**src/rtl/spi_tx_responder.sv**
```systemverilog
// SPI mode-0 peripheral transmitter: drives CIPO from a one-entry holding register
// and an 8-bit shift register, with SCLK/CS oversampled in the clk domain.
module spi_tx_responder #(
    parameter logic [7:0]  IDLE_BYTE   = 8'hFF,
    parameter int unsigned SYNC_STAGES = 2
) (
    input  logic       clk,
    input  logic       rst,
    input  logic       SCLK,
    input  logic       spi_cs_n,
    input  logic [7:0] tx_data,
    input  logic       tx_valid,
    output logic       tx_ready,
    output logic       CIPO,
    output logic       cipo_oe,
    output logic       busy,
    output logic       tx_done,
    output logic       tx_underrun,
    output logic       tx_abort
);

    // DISARMED must ignore the reset values still flushing out of the synchronizers
    localparam int unsigned SETTLE_CYCLES = SYNC_STAGES + 2;
    localparam int unsigned SETTLE_W      = $clog2(SETTLE_CYCLES + 1);
    localparam logic [SETTLE_W-1:0] SETTLE_MAX = SETTLE_W'(SETTLE_CYCLES);

    typedef enum logic [1:0] {
        ST_DISARMED,
        ST_IDLE,
        ST_ACTIVE
    } state_t;

    logic [SYNC_STAGES-1:0] sclk_sync_q, sclk_sync_d;
    logic [SYNC_STAGES-1:0] cs_sync_q, cs_sync_d;
    logic                   sclk_s, cs_s;
    logic                   sclk_prev_q, sclk_prev_d;
    logic                   cs_prev_q, cs_prev_d;
    logic                   sclk_rise_q, sclk_rise_d;
    logic                   sclk_fall_q, sclk_fall_d;
    logic                   cs_rise_q, cs_rise_d;
    logic                   cs_fall_q, cs_fall_d;

    state_t                 state_q, state_d;
    logic [SETTLE_W-1:0]    settle_q, settle_d;
    logic [2:0]             bit_cnt_q, bit_cnt_d;
    logic [7:0]             shift_q, shift_d;
    logic [7:0]             hold_q, hold_d;
    logic                   hold_full_q, hold_full_d;
    logic                   done_q, done_d;
    logic                   underrun_q, underrun_d;
    logic                   abort_q, abort_d;
    logic                   load_evt;
    logic                   wr_accept;

    generate
        for (genvar gi = 0; gi < SYNC_STAGES; gi++) begin : g_sync
            if (gi == 0) begin : g_first
                assign sclk_sync_d[gi] = SCLK;
                assign cs_sync_d[gi]   = spi_cs_n;
            end else begin : g_rest
                assign sclk_sync_d[gi] = sclk_sync_q[gi-1];
                assign cs_sync_d[gi]   = cs_sync_q[gi-1];
            end
        end
    endgenerate

    assign sclk_s = sclk_sync_q[SYNC_STAGES-1];
    assign cs_s   = cs_sync_q[SYNC_STAGES-1];

    always_comb begin
        sclk_prev_d = sclk_s;
        cs_prev_d   = cs_s;
        sclk_rise_d = sclk_s & ~sclk_prev_q;
        sclk_fall_d = ~sclk_s & sclk_prev_q;
        cs_rise_d   = cs_s & ~cs_prev_q;
        cs_fall_d   = ~cs_s & cs_prev_q;
    end

    always_comb begin
        state_d     = state_q;
        settle_d    = settle_q;
        bit_cnt_d   = bit_cnt_q;
        shift_d     = shift_q;
        hold_d      = hold_q;
        hold_full_d = hold_full_q;
        done_d      = 1'b0;
        underrun_d  = 1'b0;
        abort_d     = 1'b0;
        load_evt    = 1'b0;
        wr_accept   = tx_valid && !hold_full_q;

        if (settle_q != SETTLE_MAX) begin
            settle_d = settle_q + 1'b1;
        end

        case (state_q)
            ST_DISARMED: begin
                if (settle_q == SETTLE_MAX && cs_s && cs_prev_q) begin
                    state_d = ST_IDLE;
                end
            end
            ST_IDLE: begin
                if (cs_fall_q) begin
                    state_d   = ST_ACTIVE;
                    bit_cnt_d = 3'd0;
                    load_evt  = 1'b1;
                end
            end
            ST_ACTIVE: begin
                // CS release wins over any SCLK edge landing in the same cycle
                if (cs_rise_q) begin
                    state_d   = ST_IDLE;
                    bit_cnt_d = 3'd0;
                    abort_d   = (bit_cnt_q != 3'd0);
                end else if (sclk_rise_q) begin
                    bit_cnt_d = bit_cnt_q + 3'd1;
                    done_d    = (bit_cnt_q == 3'd7);
                end else if (sclk_fall_q) begin
                    if (bit_cnt_q == 3'd0) begin
                        load_evt = 1'b1;
                    end else begin
                        shift_d = {shift_q[6:0], 1'b0};
                    end
                end
            end
            default: begin
                state_d = ST_DISARMED;
            end
        endcase

        if (load_evt) begin
            if (hold_full_q) begin
                shift_d     = hold_q;
                hold_full_d = 1'b0;
            end else if (tx_valid) begin
                shift_d = tx_data;
            end else begin
                shift_d    = IDLE_BYTE;
                underrun_d = 1'b1;
            end
        end else if (wr_accept) begin
            hold_d      = tx_data;
            hold_full_d = 1'b1;
        end
    end

    always_ff @(posedge clk) begin
        if (rst) begin
            sclk_sync_q <= '0;
            cs_sync_q   <= '1;
            sclk_prev_q <= 1'b0;
            cs_prev_q   <= 1'b1;
            sclk_rise_q <= 1'b0;
            sclk_fall_q <= 1'b0;
            cs_rise_q   <= 1'b0;
            cs_fall_q   <= 1'b0;
            state_q     <= ST_DISARMED;
            settle_q    <= '0;
            bit_cnt_q   <= 3'd0;
            shift_q     <= 8'd0;
            hold_q      <= 8'd0;
            hold_full_q <= 1'b0;
            done_q      <= 1'b0;
            underrun_q  <= 1'b0;
            abort_q     <= 1'b0;
        end else begin
            sclk_sync_q <= sclk_sync_d;
            cs_sync_q   <= cs_sync_d;
            sclk_prev_q <= sclk_prev_d;
            cs_prev_q   <= cs_prev_d;
            sclk_rise_q <= sclk_rise_d;
            sclk_fall_q <= sclk_fall_d;
            cs_rise_q   <= cs_rise_d;
            cs_fall_q   <= cs_fall_d;
            state_q     <= state_d;
            settle_q    <= settle_d;
            bit_cnt_q   <= bit_cnt_d;
            shift_q     <= shift_d;
            hold_q      <= hold_d;
            hold_full_q <= hold_full_d;
            done_q      <= done_d;
            underrun_q  <= underrun_d;
            abort_q     <= abort_d;
        end
    end

    assign tx_ready    = !hold_full_q;
    assign busy        = (state_q == ST_ACTIVE);
    assign cipo_oe     = (state_q == ST_ACTIVE);
    assign CIPO        = (state_q == ST_ACTIVE) & shift_q[7];
    assign tx_done     = done_q;
    assign tx_underrun = underrun_q;
    assign tx_abort    = abort_q;

endmodule

```
**config.mk**
```make
export PLATFORM = asap7
export DESIGN_NAME = spi_tx_responder
export DESIGN_NICKNAME = d
export VERILOG_FILES = /design/src/rtl/spi_tx_responder.sv
export SDC_FILE = /design/constraint.sdc
export NUM_CORES = 1
export LEC_CHECK = 0
export ABC_AREA = 1
export BUFFER_PORTS_ARGS = -buffer_cell BUFx2_ASAP7_75t_R
export CORE_MARGIN = 0.5
export CORE_UTILIZATION = 55
export CORNER = TC
export CTS_BUF_LIST = BUFx4_ASAP7_75t_R BUFx8_ASAP7_75t_R
export DETAILED_ROUTE_END_ITERATION = 8
export GPL_TIMING_DRIVEN = 0
export PLACE_DENSITY = 0.8
export RECOVER_POWER = 50
export SETUP_SLACK_MARGIN = 30.0
export SLEW_MARGIN = 20
export SYNTH_ARGS = -nofsm -noshare
export SYNTH_HDL_FRONTEND = slang
export SYNTH_SLANG_ARGS = --single-unit
export TNS_END_PERCENT = 100
```
**constraint.sdc**
```tcl
# times in ps, capacitances in fF
create_clock -name clk -period 275 [get_ports clk]
set_input_delay 55 -clock clk [delete_from_list [all_inputs] [get_ports clk]]
set_output_delay 55 -clock clk [all_outputs]
set_load 0.5 [all_outputs]
```
==> metrics.csv, run 1 <==
stage;metric;value;unit
outcome;status;finished, final reports clean;
logic_synthesis;synth_adder_area_share;0;
detailed_routing;drc_errors;0;
setup_path;start_kind;register;
cells_and_area;multi_input_area;13.4;µm²
detailed_routing;m2_length;179;µm
detailed_routing;wire_per_inst;1.39;µm
timing;hold_violations;0;
power_and_ir_drop;p_per_area;9710;nW/µm²
detailed_routing;drt_iter0_drc;17;
global_routing;grt_pass1_vias;1638;
detailed_routing;vias;1797;
die;die_x;7.93;µm
clock_network;cts_hold_buffers;0;
timing;slew_violations;0;
logic_synthesis;synth_top_area_frac;0.419;
timing;fmax;3910;MHz
timing;fin_ws;19.0;ps
placed_design;dpl.hpwl;280;µm
logic_synthesis;synth_area;26.4;µm²
logic_synthesis;synth_seq_cells;38;
logic_synthesis;synth-xor-area-share;0;
cells_and_area;nets;269;
setup_path;critPathCaptureType;output port;
power_and_ir_drop;vdd_ir_drop_max;2330;µV
placed_design;port_buffers;19;
timing;rsz0062_at_grt;true;
cells_and_area;n_antenna_cell;0;
clock_network;clock-root-buffer;BUFx4;
setup_path;cp_max_fo;4;
worst_hold_path;worst_hold_path_type;primary input to register;
detailed_routing;wirelength;426;µm
timing;slew_headroom;0.811;
logic_synthesis;postSynthCellCount;207;
setup_path;cp.required;220;ps
logic_synthesis;synth_comb_area_leader;simple AND/OR/NAND/NOR gates;
setup_path;cp_num_buf_inv;4;
die;std_cell_rows;25;
detailed_routing;dr.pass1.iters;2;
logic_synthesis;yosysTopAreaCell;DFFHQNx1;
clock_network;numCtsBuffers;5;
setup_path;cpMaxStageDelayCell;DFFHQNx1;
setup_path;slowest_delay;51;ps
logic_synthesis;synth.yosys.warnings;1;
logic_synthesis;yosys-top-cells-area;DFFHQNx1, OA21x2, INVx1;
cells_and_area;fin_cells;307;
detailed_routing;dr_wl_m4;36;µm
setup_path;crit_chain;BUFx2, INVx4, NOR2x2, BUFx3, BUFx3;
clock_network;htreeDepth;2;
cells_and_area;register_area;11.1;µm²
die;die_height;7.93;µm
clock_network;path_clk_slew;23;ps
logic_synthesis;yosysSeqAreaShare;0.419;
global_routing;grt_use_total;0.0930;
cells_and_area;areaGrowthSynthToFinish;22.9;%
placed_design;place_congestion;0.483;
detailed_routing;antenna_left;0;
timing;tightest_slew;60.5;ps
global_routing;grt_overflow_total;0;
setup_path;path_class;register to output port;
clock_network;clkLatencyLatePin;56;ps
clock_network;cts_buffer_depth;2;
global_routing;grt_pass1_wl;690;µm
cells_and_area;num-fill-cells;246;
placed_design;dp_cells;276;
timing;finalCriticalPeriod;256;ps
global_routing;grt_max_degree;13;
die;initial_utilization;0.571;
logic_synthesis;ys_types;29;
detailed_routing;wl_m3;199;µm
die;dieArea;62.9;µm²
cells_and_area;post-route-util;0.702;
cells_and_area;final_layout_size_suffix_gt1_frac;0.436;
detailed_routing;routed_via_density;5.85;
power_and_ir_drop;cellLeakagePower;32.1;nW
logic_synthesis;syn_nets;220;
timing;finClkSkew;3.02;ps
logic_synthesis;synth_compound_area_frac;0.230;
setup_path;cp_top_family;buffers and inverters;
die;ios;20;
clock_network;clock-sinks;38;
run;maxCapViolations;0;
logic_synthesis;synth_simple_gate_area_frac;0.261;
die;core_region_area;46.3;µm²
setup_path;crit_arrival;201;ps
logic_synthesis;avgSynthCellArea;0.128;µm²
timing;setup_viol;0;
timing;finalCritPeriodShare;0.931;
placed_design;dp_slack;-20.5;ps
clock_network;cts_tree;done;
setup_path;crit_top_cell;BUFx3;
## synth_stat cells
cell type  count
AND2x2         8
AND2x4         1
AND3x1        12
AND4x1         3
AO21x1        10
AO22x1         2
AOI21x1       11
AOI22x1        5
BUFx2          5
BUFx6f         2
DFFHQNx1      38
INVx1         33
INVx2          1
INVx3          2
INVx4          1
NAND2x1        7
NAND2x2        1
NAND3x1        1
NAND3x2        1
NOR2x1        15
NOR2x2         3
NOR3x1         2
OA211x2        3
OA21x2        17
OAI21x1        6
OAI22x1        1
OR2x2         14
OR3x1          1
OR4x1          1
## cell usage in the layout, fill, tap and decap left out, types with 2 or more instances in the layout
| cell | instances |
|---|---|
| NOR2x2 | 4 |
| OR2x2 | 14 |
| BUFx6f | 4 |
| AO21x1 | 10 |
| AND3x1 | 11 |
| BUFx3 | 20 |
| NAND2x1 | 6 |
| AOI22x1 | 5 |
| OA21x2 | 17 |
| NAND2x2 | 3 |
| AND4x1 | 3 |
| DFFHQNx1 | 37 |
| BUFx2 | 23 |
| OA211x2 | 3 |
| INVx4 | 2 |
| NOR3x1 | 2 |
| AND2x2 | 8 |
| INVx1 | 33 |
| BUFx4 | 5 |
| AO22x1 | 2 |
| INVx3 | 2 |
| NOR2x1 | 14 |
| INVx2 | 2 |
| AOI21x1 | 11 |
| OAI21x1 | 7 |
## per-layer routing
| metal | share of wire | vias to the layer above | track usage |
|---|---|---|---|
| M1 | - | 767 | - |
| M2 | 0.42 | 942 | 0.221 |
| M3 | 0.47 | 76 | 0.172 |
| M4 | 0.085 | 12 | 0.0279 |
| M5 | 0.023 | 0 | 0.0336 |
| M6 | 0 | 0 | 0 |
| M7 | 0 | - | 0 |
## where the power goes
part	leakage (nW)	internal (mW)	total (mW)	switching, mW
Combinational	22.6	0.0202	0.0391	0.0188
Sequential	8.48	0.169	0.172	0.00330
Clock	0.989	0.0477	0.104	0.0564
## registers in the layout (all words and copies together) (netlist names)
register / flops
hold_full_q: 1
tx_abort: 1
sclk_rise_q: 1
shift_q: 8
cs_fall_q: 1
tx_done: 1
hold_q: 8
settle_q: 3
sclk_prev_q: 1
sclk_fall_q: 1
cs_rise_q: 1
cs_sync_q: 2
tx_underrun: 1
state_q: 2
cs_prev_q: 1
bit_cnt_q: 3
sclk_sync_q: 2
## kinds of logic (layout without fill, tap and decap cells)
| family | after synthesis | in the layout |
|---|---|---|
| compound gates | 55 | 56 |
| buf+inv | 44 | 92 |
| flops | 38 | 38 |
| simple gates | 70 | 71 |
## final cells by class
type                    instances  area share
plain buffers                   7      0.0184
clock buffers                   6      0.0211
clock inverters                 2     0.00449
inverters                      37      0.0534
multi-input cells             127       0.411
flip-flops and latches         38       0.341
well taps                      50      0.0449
repair buffers                 40       0.105
## worst paths after layout
path	startpoint	end	slack, ps	depth (start not counted)
max	state_q[0]$_SDFFE_PP0P_	cipo_oe	19	5
min	SCLK	sclk_sync_q[0]$_SDFF_PP0_	16	2
min reg2reg	cs_sync_q[0]$_SDFF_PP1_	cs_sync_q[1]$_SDFF_PP1_	46	1
max reg2reg	state_q[0]$_SDFFE_PP0P_	shift_q[6]$_SDFFE_PP0P_	22	10
## what timing repair did
action,CTS,global route
pin swaps,4,11
setup buffers,13,7
gates cloned,3,0
endpoints found under the setup margin,21,23
hold endpoints to repair,0,0
resized for setup,6,8
## per-stage QoR
step | TNS [ps] | power, mW | hold WS [ps] | cell area [µm²]
after global placement | -209 | 0.216 | 46.0 | 29.3
after floorplan | -9.94 | 0.210 | 45.7 | 26.4
after CTS | 0 | 0.316 | 15.7 | 31.7
after global routing | 0 | 0.323 | 14.0 | 32.5
final | 0 | 0.316 | 16.1 | 32.5
after detailed placement | -198 | 0.216 | 46.9 | 29.3
(Power assumes the default switching activity.)
==> run 2, diff against run 1 <==
--- a/config.mk
+++ b/config.mk
@@ -5,15 +5,14 @@
 export SDC_FILE = /design/constraint.sdc
 export NUM_CORES = 1
 export LEC_CHECK = 0
-export ABC_AREA = 1
 export BUFFER_PORTS_ARGS = -buffer_cell BUFx2_ASAP7_75t_R
 export CORE_MARGIN = 0.5
-export CORE_UTILIZATION = 55
+export CORE_UTILIZATION = 54
 export CORNER = TC
 export CTS_BUF_LIST = BUFx4_ASAP7_75t_R BUFx8_ASAP7_75t_R
 export DETAILED_ROUTE_END_ITERATION = 8
 export GPL_TIMING_DRIVEN = 0
-export PLACE_DENSITY = 0.8
+export PLACE_DENSITY = 0.76
 export RECOVER_POWER = 50
 export SETUP_SLACK_MARGIN = 30.0
 export SLEW_MARGIN = 20
==> metrics.csv, run 2 <==
stage;metric;value;unit;change
die;die_x;7.57;µm;-4.6%
timing;finalCritPeriodShare;0.948;;+0.0176
run;maxCapViolations;0;;unchanged
clock_network;cts_hold_buffers;0;;unchanged
logic_synthesis;ys_types;24;;-17%
timing;fmax;3830;MHz;-1.9%
timing;rsz0062_at_grt;true;;
cells_and_area;n_antenna_cell;0;;unchanged
logic_synthesis;avgSynthCellArea;0.136;µm²;+6.2%
power_and_ir_drop;vdd_ir_drop_max;2870;µV;+23%
setup_path;reg2reg_depth;8;;-2
setup_path;start_kind;register;;
outcome;status;finished, final reports clean;;
clock_network;cts_buffer_depth;2;;unchanged
logic_synthesis;synthArstFlopShare;0;;unchanged
die;dieArea;57.3;µm²;-8.9%
timing;setup_tns;0;ps;unchanged
logic_synthesis;yosysTopAreaCell;DFFHQNx1;;
setup_path;cp_max_fo;7;;+3
power_and_ir_drop;cellLeakagePower;27.4;nW;-15%
timing;finalHoldWorstSlack;17.0;ps;+0.826 ps
clock_network;cts_tree;done;;
setup_path;critPathCaptureType;register;;
die;std_cell_rows;24;;-4.0%
timing;setup_viol;0;;unchanged
cells_and_area;areaGrowthSynthToFinish;25.2;%;
clock_network;clock-sinks;38;;unchanged
die;die_height;7.57;µm;-4.6%
logic_synthesis;yosysMostFrequentCell;DFFHQNx1;;
detailed_routing;dr.pass1.iters;2;;unchanged
clock_network;numCtsBuffers;5;;unchanged
logic_synthesis;synth_comb_area_leader;compound AO/OA/AOI/OAI gates;;
global_routing;grt_use_total;0.0947;;+0.00177
worst_hold_path;hold_depth;2;;unchanged
detailed_routing;wirelength;410;µm;-3.8%
cells_and_area;layout_common_cells;DFFHQNx1, INVx1, BUFx2;;
worst_hold_path;worst_hold_path_type;primary input to register;;
cells_and_area;num-fill-cells;219;;-11%
clock_network;clock-root-buffer;BUFx4;;
die;initial_utilization;0.556;;-0.0158
logic_synthesis;synth_compound_area_frac;0.223;;-0.00675
logic_synthesis;synth.yosys.warnings;1;;unchanged
die;core_region_area;42.0;µm²;-9.3%
setup_path;cp.required;326;ps;+106 ps
logic_synthesis;synth_seq_cells;38;;unchanged
logic_synthesis;postSynthCellCount;172;;-17%
timing;slew_headroom;0.779;;-0.0319
detailed_routing;drt_iter0_drc;20;;+3
logic_synthesis;syn_nets;185;;-16%
global_routing;grt_max_degree;12;;-1
timing;finClkSkew;3.02;ps;+0.00601 ps
logic_synthesis;synth_top_area_frac;0.475;;+0.0560
detailed_routing;drc_errors;0;;unchanged
timing;slew_violations;0;;unchanged
cells_and_area;top_regs;hold_q x8, shift_q x8;;
timing;hold_violations;0;;unchanged
global_routing;grt_overflow_total;0;;unchanged
setup_path;crit_arrival;312;ps;+111 ps
detailed_routing;routed_via_density;6.30;;+7.7%
cells_and_area;final_layout_size_suffix_gt1_frac;0.412;;-0.0238
clock_network;htreeDepth;2;;unchanged
placed_design;port_buffers;19;;unchanged
placed_design;place_congestion;0.495;;+2.6%
power_and_ir_drop;p_per_area;10900;nW/µm²;+12%
global_routing;grt_pass1_vias;1555;;-5.1%
timing;tightest_slew;70.7;ps;+10.2 ps
die;ios;20;;unchanged
logic_synthesis;synth_simple_gate_area_frac;0.208;;-0.0526
cells_and_area;nets;228;;-15%
clock_network;path_clk_slew;22;ps;about the same
logic_synthesis;synth_adder_area_share;0;;unchanged
logic_synthesis;synth-xor-area-share;0.00688;;+0.00688
logic_synthesis;yosys-top-cells-area;DFFHQNx1, NAND2x1, INVx1;;
placed_design;dpl.hpwl;257;µm;-8.3%
global_routing;grt_pass1_wl;676;µm;-2.0%
detailed_routing;wire_per_inst;1.55;µm;+12%
logic_synthesis;yosysSeqAreaShare;0.475;;+0.0560
cells_and_area;mostFrequentLayoutCell;DFFHQNx1;;
logic_synthesis;synth_ff_type;DFFHQNx1;;
detailed_routing;antenna_left;0;;unchanged
detailed_routing;vias;1664;;-7.4%
timing;finalCriticalPeriod;261;ps;+4.85 ps
setup_path;path_class;register to register;;
clock_network;clkLatencyLatePin;55;ps;about the same
logic_synthesis;synthTopCellsByCount;DFFHQNx1, INVx1, NAND2x1, AO21x1;;
logic_synthesis;synth_area;23.3;µm²;-12%
run 2: changes by cell type in the layout (fill, tap and decap cells not counted), sizes merged, moves of 8 or more:
cell,before,now
INV,39,28
OA21,17,3
AOI21,11,2
NOR2,18,10
OR2,14,3
OA22,0,8
run 2: worst paths after layout:
path / from / to / slack, ps
setup reg to reg: state_q[1]$_SDFFE_PP0P_ / hold_q[6]$_SDFFE_PP0P_ / 14
setup / recovery: state_q[1]$_SDFFE_PP0P_ / hold_q[6]$_SDFFE_PP0P_ / 14
hold reg to reg: cs_sync_q[0]$_SDFF_PP1_ / cs_sync_q[1]$_SDFF_PP1_ / 47
hold / removal: SCLK / sclk_sync_q[0]$_SDFF_PP0_ / 17
run 2: routing by layer:
layer / global-route usage / part of all wire / wire (µm)
M7: 0 / 0 / 0
M6: 0 / 0 / 0
M5: 0.0275 / 0.024 / 10
M4: 0.0356 / 0.090 / 37
M3: 0.201 / 0.52 / 212
M2: 0.194 / 0.37 / 150
run 2: where the power goes:
| part | total, mW | internal (mW) | leakage (nW) | switching, mW |
|---|---|---|---|---|
| combinational | 0.0393 | 0.0225 | 17.9 | 0.0167 |
| clock | 0.104 | 0.0523 | 1.01 | 0.0514 |
| sequential | 0.176 | 0.170 | 8.48 | 0.00588 |
| total | 0.319 | 0.245 | 27.4 | 0.0741 |
run 2: cell families after synthesis:
| kind of cell | Yosys count |
|---|---|
| AO/OA/AOI/OAI | 44 |
| XOR/XNOR | 1 |
| buffers and inverters | 35 |
| flip-flops | 38 |
| AND/OR/NAND/NOR | 54 |
run 2: cell type report:
| class | count | area, µm² | share of cell area |
|---|---|---|---|
| buffer | 8 | 1.01 | 0.0344 |
| multi-input combinational | 99 | 10.6 | 0.362 |
| clock buffer | 7 | 0.787 | 0.0270 |
| tap | 48 | 1.40 | 0.0479 |
| timing repair buffer | 36 | 3.08 | 0.105 |
| inverter | 27 | 1.20 | 0.0409 |
| sequential | 38 | 11.1 | 0.380 |
| clock inverter | 1 | 0.0583 | 0.00200 |
run 2: per-stage QoR:
step | instances | instance area [µm²] | utilization | power (mW) | setup slack (ps)
after CTS | 261 | 28.8 | 0.687 | 0.318 | 22.4
final | 264 | 29.2 | 0.695 | 0.319 | 14.2
after global routing | 264 | 29.2 | 0.695 | 0.326 | 8.07
after detailed placement | 239 | 26.2 | 0.624 | 0.215 | 8.66
after global placement | 239 | 26.2 | 0.624 | 0.214 | 9.53
after floorplan | 172 | 23.4 | - | 0.208 | 21.2
run 2: timing repair:
| item | 4_1_cts | 5_1_grt |
|---|---|---|
| cloned | 1 | 0 |
| endpoints found under the setup margin | 20 | 20 |
| pin swaps | 5 | 3 |
| gates resized for setup | 12 | 5 |
| setup buffers | 13 | 3 |
run 2: critical path, cell delays in order (launching register included):
cell	delay, ps
DFFHQNx1	60
INVx1	25
BUFx3	24
AND5x2	38
OR3x1	21
BUFx6f	23
BUFx12f	20
NAND2x2	7
OA211x2	36
==> run 3, diff against run 2 <==
--- a/config.mk
+++ b/config.mk
@@ -6,7 +6,7 @@
 export NUM_CORES = 1
 export LEC_CHECK = 0
 export BUFFER_PORTS_ARGS = -buffer_cell BUFx2_ASAP7_75t_R
-export CORE_MARGIN = 0.5
+export CORE_MARGIN = 1
 export CORE_UTILIZATION = 54
 export CORNER = TC
 export CTS_BUF_LIST = BUFx4_ASAP7_75t_R BUFx8_ASAP7_75t_R
==> constraint.sdc (replaced) <==
# times in ps, capacitances in fF
create_clock -name clk -period 215 [get_ports clk]
set_input_delay 43 -clock clk [delete_from_list [all_inputs] [get_ports clk]]
set_output_delay 43 -clock clk [all_outputs]
set_load 0.5 [all_outputs]
==> metrics.csv, run 3 (synthesized netlist as in run 2, its figures left out) <==
stage;metric;value;unit;change
placed_design;port_buffers;19;;unchanged
placed_design;dp_slack;-51.7;ps;-60.4 ps
placed_design;place_congestion;0.515;;+3.9%
timing;setup_viol;23;;+23
power_and_ir_drop;p_per_area;13200;nW/µm²;+21%
global_routing;grt_pass1_vias;1628;;+4.7%
die;std_cell_rows;24;;unchanged
clock_network;numCtsBuffers;5;;unchanged
timing;finClkSkew;4.39;ps;+1.36 ps
timing;fmax;3920;MHz;+2.2%
global_routing;grt_max_degree;14;;+2
detailed_routing;drc_errors;0;;unchanged
detailed_routing;vias;1698;;+2.0%
worst_hold_path;worst_hold_path_type;primary input to register;;
timing;finalCriticalPeriod;255;ps;-5.72 ps
run;maxCapViolations;0;;unchanged
clock_network;htreeDepth;2;;unchanged
cells_and_area;fin_area;30.1;µm²;+3.2%
cells_and_area;areaGrowthSynthToFinish;29.2;%;
timing;finalCritPeriodShare;1.19;;+0.238
outcome;violations;negative setup slack;;
die;ios;20;;unchanged
timing;setup_tns;-630;ps;-630 ps
global_routing;grt_overflow_total;0;;unchanged
global_routing;m2_usage;0.157;;-0.0374
global_routing;m3_usage;0.149;;-0.0522
clock_network;path_clk_slew;26;ps;+4 ps
cells_and_area;mostFrequentLayoutCell;DFFHQNx1;;
cells_and_area;final_layout_size_suffix_gt1_frac;0.455;;+0.0433
clock_network;cts_buffer_depth;2;;unchanged
cells_and_area;layout_common_cells;DFFHQNx1, INVx1, BUFx3;;
die;die_x;8.57;µm;+13%
die;die_height;8.57;µm;+13%
detailed_routing;wirelength;445;µm;+8.5%
setup_path;path_class;register to register;;
global_routing;grtUsagem4;0.0219;;-0.0136
timing;rsz0062_at_grt;true;;
die;dieArea;73.5;µm²;+28%
global_routing;grt_use_total;0.0730;;-0.0217
detailed_routing;routed_via_density;6.24;;-0.96%
global_routing;grt_pass1_wl;702;µm;+3.8%
clock_network;cts_tree;done;;
setup_path;cp_max_fo;8;;+1
timing;slew_violations;0;;unchanged
timing;tightest_slew;73.3;ps;+2.58 ps
detailed_routing;drt_iter0_drc;17;;-15%
setup_path;start_kind;register;;
setup_path;cp.required;260;ps;-66 ps
detailed_routing;antenna_left;0;;unchanged
setup_path;critPathCaptureType;register;;
detailed_routing;dr.pass1.iters;2;;unchanged
die;initial_utilization;0.551;;-0.00459
setup_path;crit_arrival;300;ps;-12 ps
timing;hold_violations;0;;unchanged
placed_design;dpl_cell_area;26.3;µm²;+0.33%
cells_and_area;n_antenna_cell;0;;unchanged
global_routing;top_usage_layer;M2;;
die;core_region_area;42.3;µm²;+0.83%
clock_network;clock-root-buffer;BUFx4;;
outcome;status;finished with violations;;
timing;slew_headroom;0.771;;-0.00806
clock_network;clkLatencyLatePin;57;ps;+2 ps
detailed_routing;wire_per_inst;1.64;µm;+5.3%
power_and_ir_drop;vdd_ir_drop_max;2990;µV;+4.4%
cells_and_area;top_regs;hold_q x8, shift_q x8;;
timing;fin_ws;-40.1;ps;-54.3 ps
clock_network;clock-sinks;38;;unchanged
placed_design;dpl.hpwl;280;µm;+8.7%
power_and_ir_drop;cellLeakagePower;30.0;nW;+9.3%
cells_and_area;nets;236;;+3.5%
## run 3: final timing paths
check                                              from                         to  slack [ps]  depth (start not counted)
worst max-delay path            state_q[0]$_SDFFE_PP0P_     hold_q[6]$_SDFFE_PP0P_         -40                          7
worst min-delay path                               SCLK  sclk_sync_q[0]$_SDFF_PP0_           1                          2
worst max register to register  state_q[0]$_SDFFE_PP0P_     hold_q[6]$_SDFFE_PP0P_         -40                          7
worst min register to register  cs_sync_q[0]$_SDFF_PP1_    cs_sync_q[1]$_SDFF_PP1_          46                          1
## run 3: what timing repair did
action	in CTS	in global routing
setup endpoints to repair	27	28
setup buffers	18	5
gates resized for setup	13	9
pin swaps	4	13
gates cloned	1	1
hold buffers	0	0
## run 3: per-layer routing
metal / share of wire / wire (µm) / vias up
M7: 0 / 0 / -
M6: 0 / 0 / 0
M5: 0.025 / 11 / 0
M4: 0.10 / 46 / 14
M3: 0.51 / 227 / 107
M2: 0.36 / 159 / 892
M1: - / - / 685
## run 3: critical path, stage by stage (launching register included)
cell	delay, ps
DFFHQNx2	78
BUFx6f	27
AND5x2	22
OR3x1	32
BUFx6f	24
BUFx12f	22
NAND2x2	8
OA211x2	27
## run 3: metrics by stage
step | instances | hold slack (ps) | utilization | power (mW)
2_1_floorplan | 172 | 45.7 | - | 0.266
3_3_place_gp | 239 | 46.7 | 0.621 | 0.274
3_5_place_dp | 239 | 46.8 | 0.621 | 0.275
4_1_cts | 266 | 1.47 | 0.689 | 0.397
5_1_grt | 272 | 0.423 | 0.712 | 0.408
6_report | 272 | 1.27 | 0.712 | 0.399
## run 3: cell type report
cell class                      count  area (µm²)
Multi-Input combinational cell    100        10.9
Inverter                           27        1.22
Timing Repair Buffer               43        3.79
Buffer                              8        1.01
Clock buffer                        5       0.510
Fill cell                         208        12.2
Tap cell                           48        1.40
Clock inverter                      3       0.248
Sequential cell                    38        11.1
## run 3: power by group
group          total [mW]  internal (mW)  switching [mW]
logic              0.0524         0.0290          0.0233
clock network       0.123         0.0485          0.0747
registers           0.223          0.217         0.00626
total               0.399          0.295           0.104
